### config.mk
export PLATFORM = ihp-sg13g2
export DESIGN_NAME = ccff_loader
export DESIGN_NICKNAME = d
export VERILOG_FILES = /design/src/rtl/ccff_loader.sv
export SDC_FILE = /design/constraint.sdc
export NUM_CORES = 1
export LEC_CHECK = 0
export CAP_MARGIN = 20
export CELL_PAD_IN_SITES_DETAIL_PLACEMENT = 0
export CELL_PAD_IN_SITES_GLOBAL_PLACEMENT = 1
export CORE_MARGIN = 20
export CORE_UTILIZATION = 44
export CTS_CLUSTER_SIZE = 5
export DETAILED_ROUTE_END_ITERATION = 12
export DONT_BUFFER_PORTS = 1
export PLACE_DENSITY_LB_ADDON = 0.08
export SYNTH_ARGS = -nofsm -noshare
export SYNTH_HDL_FRONTEND = slang
export SYNTH_SLANG_ARGS = --single-unit
### constraint.sdc
create_clock -name prog_clk -period 1.2 [get_ports prog_clk]
set_input_delay 0.06 -clock prog_clk [delete_from_list [all_inputs] [get_ports prog_clk]]
set_output_delay 0.06 -clock prog_clk [all_outputs]
set_load 0.01 [all_outputs]
### src/rtl/ccff_loader.sv
// ---------------------------------------------------------------------------
// ccff_loader
//
// Purpose:
//   Streams a word-oriented configuration bitstream into a serial chain of
//   configuration flip-flops (CCFF). Each accepted word is emitted MSB first,
//   one bit per prog_clk cycle. Exactly CHAIN_LEN bits are shifted. Any
//   trailing LSBs of the final word that do not fit in the chain are dropped.
//   A new word can be accepted in the same cycle that the last bit of the
//   previous word shifts. Continuous input therefore streams with no bubble.
//
// Optional feature (macro CCFF_READBACK_EN):
//   When defined, the loader computes a CRC-16 over the loaded bits. The
//   CRC uses polynomial 0x1021, initial value 0xFFFF and MSB-first order.
//   After the load it recirculates the chain once through ccff_tail ->
//   ccff_head. The chain contents are preserved during this pass. The
//   loader computes a second CRC over the tail stream and flags error when
//   the two CRCs differ.
//   When undefined, no CRC or verify logic is built, error is tied to 0, and
//   ccff_tail is ignored.
//
// Parameters:
//   CHAIN_LEN  number of flip-flops in the target chain (>= 1)
//   WORD_W     bitstream word width (>= 1)
//
// Ports:
//   prog_clk       in   programming clock, all state on rising edge
//   pReset         in   asynchronous active-low reset
//   start          in   single-cycle request to begin a load (IDLE/DONE only)
//   bs_data        in   bitstream word, MSB shifted first
//   bs_valid       in   bs_data valid
//   bs_ready       out  word accepted when bs_valid && bs_ready
//   ccff_head      out  serial bit into the chain head
//   ccff_shift_en  out  chain advances on each prog_clk edge where high
//   ccff_tail      in   serial bit from the chain tail (used only in verify)
//   busy           out  high while loading or verifying
//   done           out  high in DONE until the next start
//   error          out  readback CRC mismatch (constant 0 without the macro)
// ---------------------------------------------------------------------------
module ccff_loader #(
  parameter int CHAIN_LEN = 64,
  parameter int WORD_W    = 8
) (
  input  logic              prog_clk,
  input  logic              pReset,
  input  logic              start,
  input  logic [WORD_W-1:0] bs_data,
  input  logic              bs_valid,
  output logic              bs_ready,
  output logic              ccff_head,
  output logic              ccff_shift_en,
  input  logic              ccff_tail,
  output logic              busy,
  output logic              done,
  output logic              error
);

  // Counter widths. CW holds 0..CHAIN_LEN and SW holds 0..WORD_W.
  localparam int CW = $clog2(CHAIN_LEN + 1);
  localparam int SW = $clog2(WORD_W + 1);
  // Common width used to compare the chain counter against WORD_W safely.
  localparam int XW = (CW > SW) ? CW : SW;

`ifdef CCFF_READBACK_EN
  typedef enum logic [1:0] {
    IDLE   = 2'd0,
    LOAD   = 2'd1,
    VERIFY = 2'd2,
    DONE   = 2'd3
  } state_t;
`else
  typedef enum logic [1:0] {
    IDLE = 2'd0,
    LOAD = 2'd1,
    DONE = 2'd3
  } state_t;
`endif

  state_t              state_reg;
  // Word shift register. Its MSB is the bit currently presented on the head.
  logic [WORD_W-1:0]   sr_reg;
  // Bits still to be emitted from sr_reg, including the one presented now.
  logic [SW-1:0]       sr_cnt_reg;
  // Chain bits not yet committed to the shift register. This counter is the
  // bit counter of the load. It counts down from CHAIN_LEN.
  logic [CW-1:0]       left_reg;
  // The head is kept in its own register so that it holds its value across
  // stalls. Without it, the shifted-out register would expose a stale 0.
  logic                head_reg;

  // -------------------------------------------------------------------------
  // Datapath decode (functions of registered state only)
  // -------------------------------------------------------------------------
  logic                load_shift;     // a chain bit shifts at this edge
  logic                last_in_word;   // the presented bit is the word's last
  logic                last_load_bit;  // the CHAIN_LEN-th bit shifts now
  logic                ready;
  logic                accept;
  logic [XW-1:0]       left_x;
  logic [SW-1:0]       take;           // bits of the next word that fit
  logic [WORD_W-1:0]   sr_shifted;

  always_comb begin
    load_shift    = (state_reg == LOAD) && (sr_cnt_reg != '0);
    last_in_word  = (sr_cnt_reg == SW'(1));
    last_load_bit = load_shift && last_in_word && (left_reg == '0);
    // Accept a word when the register is empty, or when its last bit leaves
    // at this very edge. This gives back-to-back streaming without a gap.
    ready         = (state_reg == LOAD) && (left_reg != '0) &&
                    ((sr_cnt_reg == '0) || last_in_word);
    accept        = ready && bs_valid;
    left_x        = XW'(left_reg);
    // The final word may contain more bits than the chain still needs. The
    // excess LSBs are never counted, so they are never shifted out.
    take          = (left_x >= XW'(WORD_W)) ? SW'(WORD_W) : SW'(left_x);
    sr_shifted    = sr_reg << 1;
  end

`ifdef CCFF_READBACK_EN
  // -------------------------------------------------------------------------
  // CRC-16 (poly 0x1021, MSB first) and readback bookkeeping
  // -------------------------------------------------------------------------
  logic [15:0]   crc_load_reg;   // CRC over the bits pushed into the chain
  logic [15:0]   crc_rb_reg;     // CRC over the bits read back at the tail
  logic [CW-1:0] vcnt_reg;       // recirculation cycles remaining
  logic          error_reg;
  logic [15:0]   crc_load_next;
  logic [15:0]   crc_rb_next;

  function automatic logic [15:0] crc_step(input logic [15:0] crc,
                                           input logic        bit_in);
    logic fb;
    fb = crc[15] ^ bit_in;
    return {crc[14:0], 1'b0} ^ (fb ? 16'h1021 : 16'h0000);
  endfunction

  always_comb begin
    crc_load_next = crc_step(crc_load_reg, head_reg);
    crc_rb_next   = crc_step(crc_rb_reg, ccff_tail);
  end
`else
  // The tail is only observed during readback, which is not built here.
  logic unused_tail;
  assign unused_tail = ccff_tail;
`endif

  // -------------------------------------------------------------------------
  // Control FSM and datapath registers
  // -------------------------------------------------------------------------
  always_ff @(posedge prog_clk or negedge pReset) begin
    if (!pReset) begin
      state_reg    <= IDLE;
      sr_reg       <= '0;
      sr_cnt_reg   <= '0;
      left_reg     <= '0;
      head_reg     <= 1'b0;
`ifdef CCFF_READBACK_EN
      crc_load_reg <= 16'hFFFF;
      crc_rb_reg   <= 16'hFFFF;
      vcnt_reg     <= '0;
      error_reg    <= 1'b0;
`endif
    end else begin
      case (state_reg)
        IDLE, DONE: begin
          if (start) begin
            state_reg    <= LOAD;
            sr_reg       <= '0;
            sr_cnt_reg   <= '0;
            left_reg     <= CW'(CHAIN_LEN);
`ifdef CCFF_READBACK_EN
            crc_load_reg <= 16'hFFFF;
            error_reg    <= 1'b0;
`endif
          end
        end

        LOAD: begin
          if (accept) begin
            // A new word overrides the final shift of the previous word.
            // The previous word's last bit still leaves at this edge.
            sr_reg     <= bs_data;
            sr_cnt_reg <= take;
            left_reg   <= left_reg - CW'(take);
            head_reg   <= bs_data[WORD_W-1];
          end else if (load_shift) begin
            sr_reg     <= sr_shifted;
            sr_cnt_reg <= sr_cnt_reg - SW'(1);
            // After the last bit of a word, the head keeps that bit until
            // the next word arrives.
            if (!last_in_word) begin
              head_reg <= sr_shifted[WORD_W-1];
            end
          end
`ifdef CCFF_READBACK_EN
          if (load_shift) begin
            crc_load_reg <= crc_load_next;
          end
          if (last_load_bit) begin
            state_reg  <= VERIFY;
            vcnt_reg   <= CW'(CHAIN_LEN);
            crc_rb_reg <= 16'hFFFF;
          end
`else
          if (last_load_bit) begin
            state_reg <= DONE;
          end
`endif
        end

`ifdef CCFF_READBACK_EN
        VERIFY: begin
          // Each cycle the chain rotates by one bit: the tail is fed back to
          // the head. After CHAIN_LEN cycles every flip-flop holds its
          // original value again.
          crc_rb_reg <= crc_rb_next;
          vcnt_reg   <= vcnt_reg - CW'(1);
          if (vcnt_reg == CW'(1)) begin
            error_reg <= (crc_rb_next != crc_load_reg);
            state_reg <= DONE;
          end
        end
`endif

        default: begin
          state_reg <= IDLE;
        end
      endcase
    end
  end

  // -------------------------------------------------------------------------
  // Outputs (decoded from registered state)
  // -------------------------------------------------------------------------
  assign bs_ready = ready;
  assign done     = (state_reg == DONE);

`ifdef CCFF_READBACK_EN
  assign ccff_shift_en = load_shift || (state_reg == VERIFY);
  assign ccff_head     = (state_reg == VERIFY) ? ccff_tail : head_reg;
  assign busy          = (state_reg == LOAD) || (state_reg == VERIFY);
  assign error         = error_reg;
`else
  assign ccff_shift_en = load_shift;
  assign ccff_head     = head_reg;
  assign busy          = (state_reg == LOAD);
  assign error         = 1'b0;
`endif

endmodule

-- Word level (Yosys, flattened, before mapping)
Index checks and enable logic that the tools add are counted.
W data, S select, Z words.
- add/sub/neg operators: 2
- multipliers: 0
- div/mod/pow operators: 0
- magnitude comparators: 1
- equality and inequality tests: 8
- shift-type cells: 0
- multiplexer cells: 18
- bitwise operators: 0
- reductions and logical operators: 19
- operators by type and width (kind ; number):
    $mux W7 ; 5
    $pmux W7 S2 ; 2
    $mux W4 ; 4
    $reduce_and A3 Y1 ; 3
    $pmux W4 S2 ; 1
    $ge A7 B4 Y1 const B ; 1
    $logic_not A7 Y1 ; 1
    $reduce_bool A7 Y1 ; 1
    $sub A7 B4 Y7 ; 1
    $logic_and A1 B1 Y1 ; 6
    $ne A2 B1 Y1 const B ; 3
    $eq A4 B1 Y1 const B ; 1
    $logic_not A4 Y1 ; 1
    $mux W2 ; 2
    $pmux W2 S2 ; 1
    $reduce_bool A2 Y1 ; 2
    $reduce_bool A4 Y1 ; 1
    $sub A4 B1 Y4 const B ; 1
    $mux W1 ; 3
    $ne A3 B2 Y1 const B ; 1
    $eq A2 B1 Y1 const B ; 1
    $eq A2 B2 Y1 const B ; 1
    $logic_not A2 Y1 ; 1
    $ne A2 B2 Y1 const B ; 1
    3 further kinds ; 3
- flip-flop bits (word level): 21
- latch bits: 0
- RAM bits: 0
- ROM bits: 0
- input bits: 13
- output and inout port bits: 6
- logic and storage cells: 53
- memories kept: 0

-- Depth between registers and ports, before layout
Gate-level depths: netlist (run 1).
- word-level depth: 6
- mapped depth: 8
- mapped depth without buffers: 6

-- Worst setup path before layout (run 1)
OpenSTA, ideal clock, no wires.
- kind: register to register
- from: register left_reg[3]
- to: register sr_reg[6]
- setup time: 0.122 ns
- data arrival time: 1.140 ns
- required time: 1.078 ns
- path slack: -0.061 ns
- stages on the path, launching flop included: 6
- path buffers: 1
- clock period less this slack: 1.261 ns
- path through: dfrbpq_1 nor4_2 nand2_2 a221oi_1 buf_8 mux2_1
- cells in the longest elaborated chain, start to end: 6
- elaborated cells on any way between the ends: 8
- classes of those cells: 1 x eq/ne; 2 x mux; 5 x reduce/logical
- RTL lines (element ; RTL line ; source):
    start, declared ; 86 ; logic [CW-1:0] left_reg;
    start signal, assigned ; 170 ; left_reg <= CW'(CHAIN_LEN);
    start signal, assigned ; 184 ; left_reg <= left_reg - CW'(take);
    $reduce_bool A7 Y1 * ; 109 ; ready = (state_reg == LOAD) && (left_reg != '0) &&
    $logic_and A1 B1 Y1 * (2 in a row) ; 109 ;
    $logic_and A1 B1 Y1 * ; 111 ; accept = ready && bs_valid;
    $ne A3 B2 Y1 (no line) / $mux W7 (equally long branches) ; -- ;
    $reduce_and A3 Y1 (no line) / $pmux W7 S2 (equally long branches) ; -- ;
    end signal, assigned ; 182 ; sr_reg <= bs_data;
    end signal, assigned ; 187 ; sr_reg <= sr_shifted;
    end, declared ; 81 ; logic [WORD_W-1:0] sr_reg;
Mark *: on every way between the ends. The rest lies on a longest branch, timed or not.
A chain may end at the register's enable or synchronous reset.

-- Final worst setup path (run 1)
- from: register sr_cnt_reg[1]
- to: register sr_cnt_reg[1]
- cells in the longest elaborated chain, start to end: 6
- elaborated cells on any way between the ends: 13
- classes of those cells: 1 x add/sub; 2 x eq/ne; 3 x mux; 7 x reduce/logical
- RTL lines (element ; RTL line ; source):
    start, declared ; 83 ; logic [SW-1:0] sr_cnt_reg;
    start signal, assigned ; 183 ; sr_cnt_reg <= take;
    start signal, assigned ; 188 ; sr_cnt_reg <= sr_cnt_reg - SW'(1);
    parallel branches: the longest is 6 deep, another holds $sub A4 B1 Y4 ; -- ;
Parallel ways; which one is timed is not known. The select of a mux whose other input is x is not followed.

==> results.md, run 1 <==
- Outcome: completed
- Root Buffer: buf_2
- Most used cell, CP: a21o_1
- DIE HEIGHT: 109.3 um
- Synth area leaders: dfrbpq_1, mux2_1, and2_1, a21o_1, nand3_1
- Cell row count: 17
- Seq cells post-synth: 21
- Initial core utilization: 47.55%
- Final min period: 1.157 ns
- Vias in the first global route: 974
- Post-Place Worst Slack: 0.01102 ns
- Max-slew violations: 0
- Vias: 938
- Synth Flop Type: dfrbpq_1
- Area Overhead vs Synth: 14.69%
- Largest net degree at the start of global routing: 22
- Clock Skews: 0.008074 ns
- Share of post-route cells with drive strength above 1: 15.48%
- Gr usage total: 4.757%
- Worst slew pin tran: 0.2305 ns
- Reg clk slew, reported paths: 0.07 ns
- Post-route ant nets: 0
- Reg2Reg Setup Slack: 0.04 ns
- CTS max path bufs: 2
- Critical path peak fanout: 8
- Max-fanout violation count: 0
- Pwr Total: 2.737 mW
- Distinct cells, synth: 29
- Ports: 19
- CTS buffer count: 5
- Slew margin rel.: 90.81%
- H-Tree Depth: 2
- Vias per cell: 6.052
- Most frequent cells in the layout: buf_1, dfrbpq_1, mux2_1
- Maximum vdd drop: 9274 uV
- Dpl hpwl: 2809 um
- Length of routed Metal4 wiring: 25 um
- Worst hold path class: primary input to flop
- Num Clock Sinks: 21
- Drt initial violations: 37
- Final worst slack: 0.04254 ns
- Leakage: 138.0 nW
- Syn Area/Cell: 17.90 um2
- PortBufs: 0
- Seq/Total Area, Yosys: 48.71%
- Crit path largest cell delay: 0.20 ns
- DIE AREA: 11,940 um2
- RSZ-0062 raised after global routing: true
- Net Count, Synth: 131
- Synth Cell Area: 2112 um2
- Gr ovfl total: 0
- CP Launch Type: flop
- Final cycle utilization of the critical path: 96.46%
- Top-area cell type share of the netlist area: 48.71%
- Gp weighted congestion: 0.4773
- Final Net Count: 167
- Avg WL per Cell: 24.68 um
- Cells after Synth: 118
- Core Footprint: 4442 um2
- Final hold viol count: 0
- WS Path Type: flop to flop
- Worst path slowest cell: dfrbpq_2
- Most common cell after layout, fill and taps aside: buf_1
- Detailed-route wire length: 3826 um
- Worst path arrival time: 1.26 ns
- Leading area contributor after synthesis: dfrbpq_1
- Synth warn: 1
- Initial antenna violation count: 0
- Worst skew pair latency: 0.21 ns
- CP required: 1.30 ns
- Die outline width: 109.3 um
- Remaining design rule violation count: 0
- Final setup fails: 0
- Fmax: 0.8640 GHz
- Max-cap violation count: 0
- Diodes inserted: 0
- Pre-Repair DR Iteration Count: 4
- Metal3 WL: 1742 um
- TAP cells: 0
- CP Cell Sequence: nor3_2 -> and3_2 -> a221oi_1 -> buf_2 -> buf_8 -> a21o_1 -> a21o_1
- Clock tree from TritonCTS: done
- CP Capture Type: flop
- Pwr Density: 1130 nW/um2
- First-pass GRT wire length: 6170 um
- Wire length on Metal2: 2058 um
==> synthesized netlist by cell type (2+ instances only) <==
cell type and number:
a21o_1 7, a21oi_1 5, a21oi_2 2, and2_1 11, and3_1 3, buf_1 2, buf_8 2, dfrbpq_1 21
inv_1 6, mux2_1 14, nand2_1 4, nand2b_1 4, nand3_1 8, nor2_1 6, nor3_1 2, o21ai_1 6
or2_1 3
==> layer usage <==
layer	share of wire (%)	track usage (%)
Metal2	54	12.11
Metal3	46	7.505
Metal4	0.65	0
Metal5	0	0
==> critical path: cells and delay by family, from the launching register on <==
| kind | cells | cell delay [ns] |
|---|---|---|
| AND/OR/NAND/NOR | 2 | 0.36 |
| AO/OA/AOI/OAI | 3 | 0.28 |
| flip-flops | 1 | 0.20 |
| buffers and inverters | 2 | 0.20 |
==> logic make-up (layout without fill, tap and decap cells) <==
| logic type | Yosys count | after routing | synth area share [%] |
|---|---|---|---|
| simple gates | 49 | 49 | 22.51 |
| compound gates | 22 | 22 | 11.51 |
| flops | 21 | 21 | 48.71 |
| mux | 14 | 14 | 12.03 |
| buf+inv | 11 | 48 | 4.897 |
| other cells | 1 | 1 | 0.3436 |
==> through the flow <==
step | hold slack (ns) | util, % | cells | TNS [ns] | area, um2
floorplan | 0.1570 | - | 118 | -0.2719 | 2114
global placement | 0.1682 | 50.04 | 135 | 0 | 2223
detailed placement | 0.1682 | 50.04 | 135 | 0 | 2223
CTS | 0.06328 | 53.39 | 150 | 0 | 2371
global route | 0.05009 | 54.53 | 155 | -0.008543 | 2422
finish | 0.07256 | 54.53 | 155 | 0 | 2422
==> final timing paths <==
| kind | startpoint | depth (start not counted) | end |
|---|---|---|---|
| worst max-delay path | sr_cnt_reg[1] | 7 | sr_cnt_reg[1] |
| min in group asynchronous | pReset | 2 | sr_cnt_reg[3] |
| max in group asynchronous | pReset | 3 | left_reg[2] |
| worst min-delay path | bs_data[3] | 2 | sr_reg[3] |
| worst min register to register | left_reg[2] | 1 | left_reg[2] |
| worst max register to register | sr_cnt_reg[1] | 7 | sr_cnt_reg[1] |
==> power breakdown <==
part | internal, mW | switching, mW | total [mW]
Clock | 0.0909 | 0.163 | 0.254
Sequential | 1.29 | 0.0976 | 1.39
Combinational | 0.602 | 0.490 | 1.09
Total | 1.99 | 0.751 | 2.74
==> timing repair <==
action | CTS | global route
setup endpoints to repair | 2 | 11
gates resized for setup | 0 | 9
hold buffers | 4 | 0
hold endpoints to repair | 25 | 0
setup buffers | 3 | 2
pin swaps | 2 | 6
==> area by class of cell <==
type                            count  area [um2]
Sequential cell                    21        1038
Tie cell                            1       7.258
Inverter                            6       32.66
Multi-Input combinational cell     85       972.5
Clock inverter                      3       16.33
Clock buffer                        5       45.36
Fill cell                         252        2019
Timing Repair Buffer               34       310.3
No activity file was read; power rests on OpenSTA's default activity.
==> run 2, diff against run 1 <==
CORE_UTILIZATION = 48   (was 44)
clock period = 1.4 ns   (was 1.2 ns; I/O delays follow)
==> results.md, run 2 (same netlist as run 1, synthesis figures left out) <==
- Outcome: completed
- Reg power frac: 55.0%
- Worst hold path class: primary input to flop
- Diodes inserted: 0
- Net Sw Frac: 26.93%
- Internal Power: 1.605 mW
- Worst path arrival time: 1.37 ns
- Area Overhead vs Synth: 7.732%
- Most common cell after layout, fill and taps aside: dfrbpq_1
- PortBufs: 0
- Clock tree from TritonCTS: done
- Most used cell, CP: mux2_1
- Slew margin rel.: 90.40%
- WS Path Type: flop to flop
- CP required: 1.49 ns
- TNS Setup: 0 ns
- Vias in the first global route: 894
- CP top delay family: simple AND/OR/NAND/NOR gates
- Post-Place Worst Slack: 0.1247 ns
- Crit path largest cell delay: 0.24 ns
- Vias per cell: 6.022
- CTS max path bufs: 2
- Avg WL per Cell: 24.06 um
- Ports: 19
- Final setup fails: 0
- Clk network pwr share: 9.6%
- Share of post-route cells with drive strength above 1: 10.07%
- Pre-Repair DR Iteration Count: 3
- Leakage: 115.6 nW
- Critical path peak fanout: 6
- Max-slew violations: 0
- DIE HEIGHT: 106.3 um
- Worst slew pin tran: 0.2407 ns
- Vias: 837
- TAP cells: 0
- Fmax: 0.7780 GHz
- Clock Skews: 0.01022 ns
- Largest net degree at the start of global routing: 22
- Core Footprint: 3977 um2
- Comb power frac: 35.5%
- Final Net Count: 151
- Worst path slowest cell: dfrbpq_1
- Psw: 0.5915 mW
- DIE AREA: 11,310 um2
- Worst skew pair latency: 0.20 ns
- H-Tree Depth: 2
- Final min period: 1.285 ns
- Initial core utilization: 53.10%
- Post-route ant nets: 0
- WP buf/inv: 1
- Post-CTS Setup Bufs: 0
- Die outline width: 106.3 um
- Root Buffer: buf_2
- Final cycle utilization of the critical path: 91.81%
- Num Clock Sinks: 21
- Dpl hpwl: 2486 um
- Initial antenna violation count: 0
- Cell row count: 16
- Most frequent cells in the layout: dfrbpq_1, mux2_1, and2_1, buf_1, inv_1
- CP Cell Sequence: nor3_2 -> and3_1 -> nand2_1 -> buf_2 -> mux2_1 -> mux2_1
- Drt initial violations: 44
- CP Launch Type: flop
- Max-cap violation count: 0
- Max-fanout violation count: 0
- Final hold viol count: 0
- Detailed-route wire length: 3345 um
- Gp weighted congestion: 0.4731
- First-pass GRT wire length: 5414 um
- CP Capture Type: flop
- Pwr Density: 965.4 nW/um2
- Final worst slack: 0.1147 ns
- Maximum vdd drop: 4809 uV
- Gr ovfl total: 0
- Gr usage total: 4.517%
- Remaining design rule violation count: 0
- CTS buffer count: 5
- Reg clk slew, reported paths: 0.07 ns
- RSZ-0062 raised after global routing: false
## run 2: cell types whose count changed in the layout (fill, tap and decap cells not counted)
cell	previous run	this run
buf_1	23	11
dfrbpq_1	16	21
dfrbpq_2	5	0
buf_2	11	8
and3_1	2	3
and3_2	1	0
buf_8	1	0
## run 2: worst register-to-register path, stage by stage, from the launching register on
cell	delay, ns
dfrbpq_1	0.24
nor3_2	0.21
and3_1	0.19
nand2_1	0.14
buf_2	0.14
mux2_1	0.13
mux2_1	0.11
## run 2: power by group through the flow
stage          combinational, mW  sequential (mW)  clock (mW)
6_report                   0.779             1.21       0.210
4_1_cts                    0.778             1.21       0.219
5_1_grt                    0.864             1.22       0.247
3_3_place_gp               0.749             1.22           0
3_5_place_dp               0.760             1.22           0
2_1_floorplan              0.671             1.19           0
## run 2: worst paths after layout
path	from	endpoint	slack, ns	depth (start not counted)
setup / recovery	sr_cnt_reg[1]	sr_reg[5]	0.11	6
hold / removal	bs_data[1]	sr_reg[1]	0.09	2
setup reg to reg	sr_cnt_reg[1]	sr_reg[5]	0.11	6
hold reg to reg	left_reg[1]	left_reg[1]	0.29	1
max in group asynchronous	pReset	left_reg[4]	0.56	3
min in group asynchronous	pReset	sr_reg[1]	0.60	2
## run 2: cell type report
type	instances	area, um2
Tie cell	1	7.258
Inverter	6	32.66
Fill cell	222	1702
Multi-Input combinational cell	85	972.5
Sequential cell	21	1029
Clock inverter	3	16.33
Clock buffer	5	45.36
Timing Repair Buffer	18	172.4
## run 2: what timing repair did
action | in CTS | in global routing
hold endpoints to repair | 25 | 0
hold buffers | 4 | 0
gates resized for setup | 0 | 1
endpoints found under the setup margin | 0 | 2
## run 2: stage by stage
stage | total power, mW | instance area [um2] | hold slack (ns) | std cells | util (%)
3_3_place_gp | 1.969 | 2125 | 0.1770 | 124 | 53.42
4_1_cts | 2.205 | 2252 | 0.07723 | 136 | 56.62
2_1_floorplan | 1.865 | 2112 | 0.1670 | 118 | -
5_1_grt | 2.333 | 2275 | 0.06874 | 139 | 57.21
3_5_place_dp | 1.983 | 2125 | 0.1769 | 124 | 53.42
6_report | 2.197 | 2275 | 0.08713 | 139 | 57.21
## run 2: metal layers
metal	wire length, um	GRT usage [%]
Metal2	1718	11.20
Metal3	1593	7.340
Metal4	32	0
Metal5	0	0
